===== src/rtl/vga_raster_timing.sv =====
// rtl/vga_raster_timing.sv - VGA raster timing: x/y counters, registered hsync/vsync/blank, sticky vblank irq.
// Optional VGA_LINE_IRQ_EN adds irq_line and a programmable line-compare interrupt at start of hblank.
module vga_raster_timing #(
  parameter int H_ACTIVE  = 1024,
  parameter int H_FP      = 24,
  parameter int H_SYNC    = 136,
  parameter int H_BP      = 160,
  parameter int V_ACTIVE  = 768,
  parameter int V_FP      = 3,
  parameter int V_SYNC    = 6,
  parameter int V_BP      = 29,
  parameter int HSYNC_POL = 0,
  parameter int VSYNC_POL = 0
) (
  input  logic        clk,
  input  logic        rst_n,
  input  logic        cli,
`ifdef VGA_LINE_IRQ_EN
  input  logic [9:0]  irq_line,
`endif
  output logic [10:0] x,
  output logic [9:0]  y,
  output logic        hsync,
  output logic        vsync,
  output logic        blank,
  output logic        interrupt
);

  localparam int H_TOTAL = H_ACTIVE + H_FP + H_SYNC + H_BP;
  localparam int V_TOTAL = V_ACTIVE + V_FP + V_SYNC + V_BP;

  if (H_TOTAL > 2048 || V_TOTAL > 1024) begin : g_bad_mode
    $error("vga_raster_timing: H_TOTAL must be <= 2048 and V_TOTAL <= 1024");
  end

  localparam logic [10:0] H_LAST   = 11'(H_TOTAL - 1);
  localparam logic [10:0] H_ACT    = 11'(H_ACTIVE);
  localparam logic [10:0] HS_START = 11'(H_ACTIVE + H_FP);
  localparam logic [10:0] HS_END   = 11'(H_ACTIVE + H_FP + H_SYNC);
  localparam logic [9:0]  V_LAST   = 10'(V_TOTAL - 1);
  localparam logic [9:0]  V_ACT    = 10'(V_ACTIVE);
  localparam logic [9:0]  VS_START = 10'(V_ACTIVE + V_FP);
  localparam logic [9:0]  VS_END   = 10'(V_ACTIVE + V_FP + V_SYNC);
  localparam logic        HS_ON    = (HSYNC_POL != 0);
  localparam logic        VS_ON    = (VSYNC_POL != 0);

  logic [10:0] nx;
  logic [9:0]  ny;
  logic        hs_act;
  logic        vs_act;
  logic        blank_nxt;
  logic        set_evt;

  always_comb begin
    nx = x + 11'd1;
    ny = y;
    if (x == H_LAST) begin
      nx = 11'd0;
      ny = (y == V_LAST) ? 10'd0 : y + 10'd1;
    end
  end

  // Decoding the next-state counters lets the registered syncs line up with x/y.
  always_comb begin
    hs_act    = (nx >= HS_START) && (nx < HS_END);
    vs_act    = (ny >= VS_START) && (ny < VS_END);
    blank_nxt = (nx >= H_ACT) || (ny >= V_ACT);
    set_evt   = (nx == 11'd0) && (ny == V_ACT);
`ifdef VGA_LINE_IRQ_EN
    if ((nx == H_ACT) && (ny == irq_line) && (irq_line <= V_LAST)) begin
      set_evt = 1'b1;
    end
`endif
  end

  always_ff @(posedge clk) begin
    if (!rst_n) begin
      x         <= 11'd0;
      y         <= 10'd0;
      hsync     <= ~HS_ON;
      vsync     <= ~VS_ON;
      blank     <= 1'b0;
      interrupt <= 1'b0;
    end else begin
      x     <= nx;
      y     <= ny;
      hsync <= hs_act ? HS_ON : ~HS_ON;
      vsync <= vs_act ? VS_ON : ~VS_ON;
      blank <= blank_nxt;
      // A set event on the same edge as cli keeps the request pending.
      if (set_evt) begin
        interrupt <= 1'b1;
      end else if (cli) begin
        interrupt <= 1'b0;
      end
    end
  end

endmodule


===== config.mk =====
export PLATFORM = ihp-sg13g2
export DESIGN_NAME = vga_raster_timing
export DESIGN_NICKNAME = d
export VERILOG_FILES = /design/src/rtl/vga_raster_timing.sv
export SDC_FILE = /design/constraint.sdc
export NUM_CORES = 1
export LEC_CHECK = 0
export BUFFER_PORTS_ARGS = -buffer_cell sg13g2_buf_2
export CAP_MARGIN = 20
export CORE_UTILIZATION = 55
export DETAILED_ROUTE_END_ITERATION = 10
export MAX_ROUTING_LAYER = Metal4
export PLACE_DENSITY = 0.8
export REMOVE_ABC_BUFFERS = 1
export SLEW_MARGIN = 20
export SYNTH_ARGS = -nofsm -noshare
export SYNTH_HDL_FRONTEND = slang
export SYNTH_SLANG_ARGS = --single-unit

===== constraint.sdc =====
create_clock -name clk -period 1.7 [get_ports clk]
set_input_delay 0.085 -clock clk [delete_from_list [all_inputs] [get_ports clk]]
set_output_delay 0.085 -clock clk [all_outputs]
set_load 0.02 [all_outputs]

After elaboration in Yosys (flattened, before gate mapping)
Index checks and enable logic that the tools add are counted.

Order comparisons: 6. Equality and inequality tests: 3. Add/subtract/negate cells: 2. Mux-type cells: 7. Reduce and logical (&&, ||, !) cells: 6.

Operator list (number): $ge A11 B11 Y1 const B (2); $eq A10 B10 Y1 const B (2); $ge A10 B10 Y1 const B (2); $mux W10 (2); $add A11 B1 Y11 const B (1); $eq A11 B11 Y1 const B (1); $logic_not A11 Y1 (1); $lt A11 B11 Y1 const B (1); $mux W11 (1); $add A10 B1 Y10 const B (1); $lt A10 B10 Y1 const B (1); $mux W1 (4); $logic_and A1 B1 Y1 (3); $reduce_bool A2 Y1 (1); $logic_or A1 B1 Y1 (1).

Register bits after elaboration: 25. Word-level logic and storage cells: 30. Output and inout port bits: 25. Bits of input ports: 3.

Longest topological paths before layout
Gate-level depths: netlist (run 1).

Word-level depth: 6. Mapped depth: 7. Mapped depth without buffers: 6.

Worst setup path after synthesis (run 1)
Ideal clock, no wire load.

Path type: register -> register. From: register x[1]. To: register blank. Period minus slack after synthesis: 1.463 ns. Setup time: 0.119 ns. Data required time: 1.581 ns. Path slack: 0.237 ns. Path buffers: 1. Stages on the path, launching flop included: 8. Data arrival time: 1.345 ns. Cell sequence: dfrbpq_1 -> and4_1 -> buf_8 -> and4_2 -> nand3_1 -> o21ai_1 -> nor2_2 -> a21o_1.

Cells in the longest elaborated chain, start to end: 4. Elaborated cells between the ends (all ways): 7. Classes of those cells: add/sub (1); order compare (2); eq/ne (1); mux (2); reduce/logical (1).

RTL lines: start, declared (line 21) `output logic [10:0] x,`; start signal, assigned (line 85) `x <= nx;`; $add A11 B1 Y11 / $eq A11 B11 Y1 (equally long branches) (line 55, 57); $mux W11 / $mux W10 (equally long branches) (line 57) `if (x == H_LAST) begin`; $ge A11 B11 Y1 / $ge A10 B10 Y1 (equally long branches) (line 67) `blank_nxt = (nx >= H_ACT) || (ny >= V_ACT);`; $logic_or A1 B1 Y1 (*) (line 67); end signal, assigned (line 89) `blank <= blank_nxt;`; end, declared (line 25) `output logic blank,`.

Every way passes the cells marked *; elsewhere a longest branch is shown, timed or not. A chain may end at the register's enable or synchronous reset.

Final worst setup path (run 1)
From: register x[0]. To: register y[7].

Cells in the longest elaborated chain, start to end: 2.

RTL lines: $eq A11 B11 Y1 (line 57); $mux W10 (line 57); end signal, assigned (line 86) `y <= ny;`; end, declared (line 22) `output logic [9:0] y,`.

No other way between the ends.

==> flow_metrics.py, run 1 <==
metrics = {
    "cts": {
        "cts.sinks": 25,
        "cts_hold_buf": 0,
        "numCtsBuffers": 5,
        "cts_tree": "built",
        "cts-resized-gates": 0,
        "clk_path_buf_depth": 2,
        "clock_latency_ns": 0.21,
        "htree_levels": 2,
        "clk_pin_slew_ns": 0.07,
        "cts_root_buffer": "buf_2",
        "postCtsSetupRepairBufs": 0,
    },
    "synth": {
        "synth_xor_xnor_area_share_pct": 9.80,
        "synth_area_per_cell_um2": 15.8,
        "synth_comb_area_leader": "simple AND/OR/NAND/NOR gates",
        "synthSimpleGateAreaFrac_pct": 29.0,
        "yosys_most_used_dff": "dfrbpq_1",
        "synth_cell_type_count": 26,
        "ys_seq_area_share_pct": 48.6,
        "syn_area_um2": 2520,
        "ys_ff_latch": 25,
        "synthCells": 159,
        "synth_mux_area_share_pct": 0.720,
        "synth_warnings": 1,
        "synth_compound_area_share_pct": 8.28,
    },
    "global_routing": {
        "grt_pass1_wl_um": 7730,
        "track_usage_pct": 9.27,
        "grt_max_degree": 9,
        "antenna_found_initial": 0,
        "overflow": 0,
        "grt_pass1_vias": 1255,
    },
    "setup_path": {
        "required_ns": 1.78,
        "criticalPathCategory": "reg2reg",
        "path_max_fanout": 7,
        "r2r.worst_path.cells": 6,
        "critPathLaunchType": "flip-flop",
        "end_kind": "flip-flop",
        "rr_startpoint": "x[0]$_SDFF_PN0_",
        "reg2reg_slack_ns": 0.17,
        "crit_arrival_ns": 1.61,
        "r2r_end": "y[7]$_SDFF_PN0_",
    },
    "floorplanning": {
        "die_width_um": 103,
        "start_util_pct": 58.3,
        "core_um2": 4320,
        "std_cell_rows": 17,
        "die_area_um2": 10500,
        "tap_cells": 0,
        "die_height_um": 103,
        "ioPinCount": 28,
    },
    "drt": {
        "metal3_length_um": 1910,
        "first_pass_iters": 4,
        "wire_per_inst_um": 21.3,
        "drtIter0Drc": 75,
        "wl_metal4_um": 278,
        "ant_nets": 0,
        "vias": 1290,
        "wl_um": 4740,
        "wl_metal2_um": 2550,
        "via_per_inst": 5.78,
        "drc": 0,
    },
    "timing": {
        "fmax_mhz": 654,
        "post-route-period-util_pct": 89.9,
        "max_slew_margin_pct": 84.0,
        "timing.hold.ws_ns": 0.0769,
        "drv_fanout": 0,
        "setup_ws_ns": 0.171,
        "worstMarginPinSlew_ns": 0.401,
        "drv_slew": 0,
        "fin_setup_tns_ns": 0,
        "rsz0062_at_grt": "no",
        "finalHoldViolCount": 0,
        "fin_skew_ns": 0.00778,
        "setup_viol": 0,
        "layout_min_cycle_time_ns": 1.53,
    },
    "finish": {
        "utilization_pct": 69.9,
        "final_common_cell": "buf_2",
        "final_cell_mix": "buf_2, nor2_1, dfrbpq_1, tiehi",
        "nets": 225,
        "drive_above_1_share_pct": 15.2,
        "diodes": 0,
        "fill_cells": 231,
        "syn2layout_area_growth_pct": 19.9,
    },
    "flow_run": {
        "cap_viol_max_count": 0,
    },
    "power_and_ir_drop": {
        "leakage_nw": 88.9,
        "power_density_nw_per_um2": 334,
        "ir_drop_uv": 2490,
    },
    "outcome": {
        "status": "complete, no violations",
    },
    "hold_path": {
        "hold-path-cell-count": 3,
        "min_from": "cli",
        "hp-class": "in2reg",
        "worstHoldEndpoint": "interrupt$_SDFFE_PN0P_",
    },
    "placed_design": {
        "gp_congestion": 0.611,
        "dp_slack_ns": 0.190,
        "dpl.hpwl_um": 3800,
        "io_buffers": 27,
    },
}
[per-layer routing]
layer	up-vias	global-route usage, %	share of wire [%]
Metal5	-	-	0
Metal4	0	0.0928	5.9
Metal2	575	18.2	54
Metal1	663	-	-
Metal3	52	9.41	40
[worst max-delay path: stages, from the launching register on]
cell,delay [ns]
dfrbpq_1,0.26
and4_1,0.26
nand3_1,0.10
nor4_1,0.38
nand4_1,0.21
xor2_1,0.13
nor2_1,0.06
[registers in the layout, summed over array words and instances, names as in the netlist]
name and flops:
x 11, y 10, blank 1, hsync 1, interrupt 1, vsync 1
[metrics by stage]
step	std cells	area [um2]	total power, mW
after floorplan	180	2650	0.823
after global placement	215	2960	0.834
after detailed placement	215	2960	0.835
after CTS	223	3020	1.02
after global routing	223	3020	1.04
final	223	3020	1.01
[logic make-up (layout without fill, tap and decap cells)]
| family | count (synthesis) | after routing |
|---|---|---|
| XOR/XNOR | 17 | 17 |
| AND/OR/NAND/NOR | 82 | 82 |
| AO/OA/AOI/OAI | 22 | 22 |
| flip-flops | 25 | 25 |
| multiplexers | 1 | 1 |
| buffers and inverters | 11 | 51 |
| other | 1 | 25 |
[cells in the mapped netlist, types with 3 or more instances]
| cell | number | area share (%) |
|---|---|---|
| nor2_1 | 28 | 8.1 |
| dfrbpq_1 | 25 | 49 |
| xnor2_1 | 11 | 6.3 |
| nand2_1 | 10 | 2.9 |
| nand3_1 | 10 | 3.6 |
| o21ai_1 | 10 | 3.6 |
| a21oi_1 | 9 | 3.2 |
| inv_1 | 8 | 1.7 |
| nand4_1 | 6 | 2.6 |
| xor2_1 | 6 | 3.5 |
| nor3_1 | 5 | 1.8 |
| and4_1 | 4 | 2.3 |
| nor4_1 | 4 | 1.7 |
| and2_1 | 3 | 1.1 |
| nand2b_1 | 3 | 1.1 |
| nor2b_1 | 3 | 1.1 |
[cell type report]
| class | count | area [um2] | area share, % |
|---|---|---|---|
| Sequential cell | 25 | 1220 | 40.6 |
| Multi-Input combinational cell | 122 | 1200 | 39.9 |
| Timing Repair Buffer | 35 | 303 | 10.0 |
| Tie cell | 25 | 181 | 6.01 |
| Clock buffer | 5 | 45.4 | 1.50 |
| Inverter | 8 | 43.5 | 1.44 |
| Clock inverter | 3 | 16.3 | 0.541 |
[where the power goes]
group	internal [mW]	switching, mW	total, mW
logic	0.00835	0.0195	0.0279
registers	0.786	0.00514	0.791
clock network	0.0645	0.125	0.190
[worst max-delay path by stage]
stage | from | endpoint | slack [ns] | cells past startpoint
after floorplan | x[1]$_SDFF_PN0_ | blank$_SDFF_PN0_ | 0.24 | 6
after global placement | x[0]$_SDFF_PN0_ | y[1]$_SDFF_PN0_ | 0.26 | 6
after detailed placement | x[0]$_SDFF_PN0_ | y[7]$_SDFF_PN0_ | 0.19 | 6
after CTS | x[0]$_SDFF_PN0_ | y[7]$_SDFF_PN0_ | 0.16 | 6
after global routing | x[1]$_SDFF_PN0_ | y[7]$_SDFF_PN0_ | 0.003 | 6
final | x[0]$_SDFF_PN0_ | y[7]$_SDFF_PN0_ | 0.17 | 6
Note: power is estimated with default switching activity, not from simulation.
==> run 2: changes to the inputs <==
- CELL_PAD_IN_SITES_DETAIL_PLACEMENT: not set -> 1
- CELL_PAD_IN_SITES_GLOBAL_PLACEMENT: not set -> 2
- CORE_UTILIZATION: 55 -> 36
- PLACE_DENSITY: 0.8 -> 0.81
==> run 2 against run 1 <==
  * Final cell count increased by 0.45%
  * Sequential cell count unchanged
  * Clock skew decreased by 0.0019 ns
  * Total power increased by 6.1%
  * Largest power group unchanged
  * Highest routed layer unchanged
==> flow_metrics.py, run 2 (synthesized netlist as in run 1, its figures left out) <==
metrics = {
    "cts": {
        "htree_levels": 2,
        "cts_root_buffer": "buf_4",
        "postCtsSetupRepairBufs": 0,
        "cts_hold_buf": 0,
        "clk_pin_slew_ns": 0.05,
        "numCtsBuffers": 5,
        "cts.sinks": 25,
        "cts_tree": "built",
        "cts-resized-gates": 0,
        "clk_path_buf_depth": 2,
        "clock_latency_ns": 0.20,
    },
    "power_and_ir_drop": {
        "leakage_nw": 208,
        "ir_drop_uv": 1830,
        "power_density_nw_per_um2": 351,
    },
    "finish": {
        "utilization_pct": 46.3,
        "largest_reg_flops": 11,
        "reg_top3": "x (11), y (10)",
        "diodes": 0,
        "drive_above_1_share_pct": 15.2,
        "instances_no_fill": 224,
        "nets": 226,
        "regMostFlops": "x",
        "syn2layout_area_growth_pct": 21.3,
        "final_common_cell": "nor2_1",
        "final_cell_mix": "nor2_1, buf_2, dfrbpq_1, tiehi",
    },
    "timing": {
        "fin_setup_tns_ns": 0,
        "drv_slew": 0,
        "setup_viol": 0,
        "fin_skew_ns": 0.00589,
        "layout_min_cycle_time_ns": 1.51,
        "max_slew_margin_pct": 85.7,
        "post-route-period-util_pct": 88.6,
        "worstMarginPinSlew_ns": 0.359,
        "rsz0062_at_grt": "no",
        "finalHoldViolCount": 0,
        "fmax_mhz": 664,
        "drv_fanout": 0,
    },
    "floorplanning": {
        "ioPinCount": 28,
        "tap_cells": 0,
        "die_area_um2": 14100,
        "die_width_um": 119,
        "std_cell_rows": 21,
        "core_um2": 6590,
        "start_util_pct": 38.2,
        "die_height_um": 119,
    },
    "setup_path": {
        "critPathLaunchType": "flip-flop",
        "r2r.worst_path.cells": 6,
        "crit_arrival_ns": 1.57,
        "rr_startpoint": "x[0]$_SDFF_PN0_",
        "crit_chain": "and4_1, and4_2, nand3_1, o21ai_1, nand3_1, o21ai_1",
        "path_max_fanout": 7,
        "criticalPathCategory": "reg2reg",
        "setup.worst_path.end": "interrupt$_SDFFE_PN0P_",
        "cp-startpoint": "x[0]$_SDFF_PN0_",
        "required_ns": 1.76,
        "slowest_delay_ns": 0.26,
        "end_kind": "flip-flop",
        "reg2reg_slack_ns": 0.19,
        "cpMaxStageDelayCell": "and4_2",
        "r2r_end": "interrupt$_SDFFE_PN0P_",
    },
    "global_routing": {
        "track_usage_pct": 7.68,
        "grt_pass1_wl_um": 8530,
        "overflow": 0,
        "grt_max_degree": 9,
        "grt_pass1_vias": 1338,
        "antenna_found_initial": 0,
    },
    "drt": {
        "drc": 0,
        "vias": 1199,
        "wire_per_inst_um": 23.6,
        "via_per_inst": 5.35,
        "drtIter0Drc": 64,
        "ant_nets": 0,
        "wl_um": 5290,
        "first_pass_iters": 4,
    },
    "outcome": {
        "status": "complete, no violations",
    },
    "placed_design": {
        "gp_congestion": 0.597,
        "dpl.hpwl_um": 4240,
        "dp_cells": 216,
        "io_buffers": 27,
    },
    "hold_path": {
        "hp-class": "in2reg",
    },
    "flow_run": {
        "cap_viol_max_count": 0,
    },
}
## run 2: how the worst min path moves through the flow
stage | startpoint | to | slack [ns] | cells after the start
6_report | cli | interrupt$_SDFFE_PN0P_ | 0.09 | 3
5_1_grt | cli | interrupt$_SDFFE_PN0P_ | 0.1 | 3
2_1_floorplan | rst_n | x[3]$_SDFF_PN0_ | 0.17 | 1
4_1_cts | cli | interrupt$_SDFFE_PN0P_ | 0.09 | 3
3_3_place_gp | cli | interrupt$_SDFFE_PN0P_ | 0.28 | 3
3_5_place_dp | cli | interrupt$_SDFFE_PN0P_ | 0.30 | 3
## run 2: stage by stage
| stage | hold slack (ns) | setup WS (ns) | area [um2] | power, mW |
|---|---|---|---|---|
| after CTS | 0.0865 | 0.190 | 3050 | 1.08 |
| after global routing | 0.0971 | 0.0394 | 3050 | 1.11 |
| after floorplan | 0.172 | 0.237 | 2650 | 0.823 |
| after global placement | 0.281 | 0.299 | 2960 | 0.835 |
| after detailed placement | 0.297 | 0.213 | 2960 | 0.835 |
| final | 0.0913 | 0.193 | 3050 | 1.07 |
## run 2: critical path, delay by kind of cell, from the launching register on
family	cells	cell delay [ns]
flip-flops	1	0.25
AO/OA/AOI/OAI	2	0.28
AND/OR/NAND/NOR	4	0.84
## run 2: metal layers
metal / global-route usage [%] / wire length [um]
Metal2: 14.5 / 3020
Metal3: 8.29 / 2240
Metal4: 0 / 26
Metal5: - / 0
## run 2: power by group
| group | internal (mW) | switching [mW] | total (mW) |
|---|---|---|---|
| clock network | 0.114 | 0.131 | 0.245 |
| logic | 0.00837 | 0.0196 | 0.0280 |
| registers | 0.792 | 0.00465 | 0.797 |
## run 2: final cells by class
cell class,count,area (um2)
Clock buffer,5,72.6
Clock inverter,3,16.3
Fill cell,490,3540
Inverter,8,43.5
Multi-Input combinational cell,122,1200
Sequential cell,25,1220
Tie cell,25,181
Timing Repair Buffer,36,310
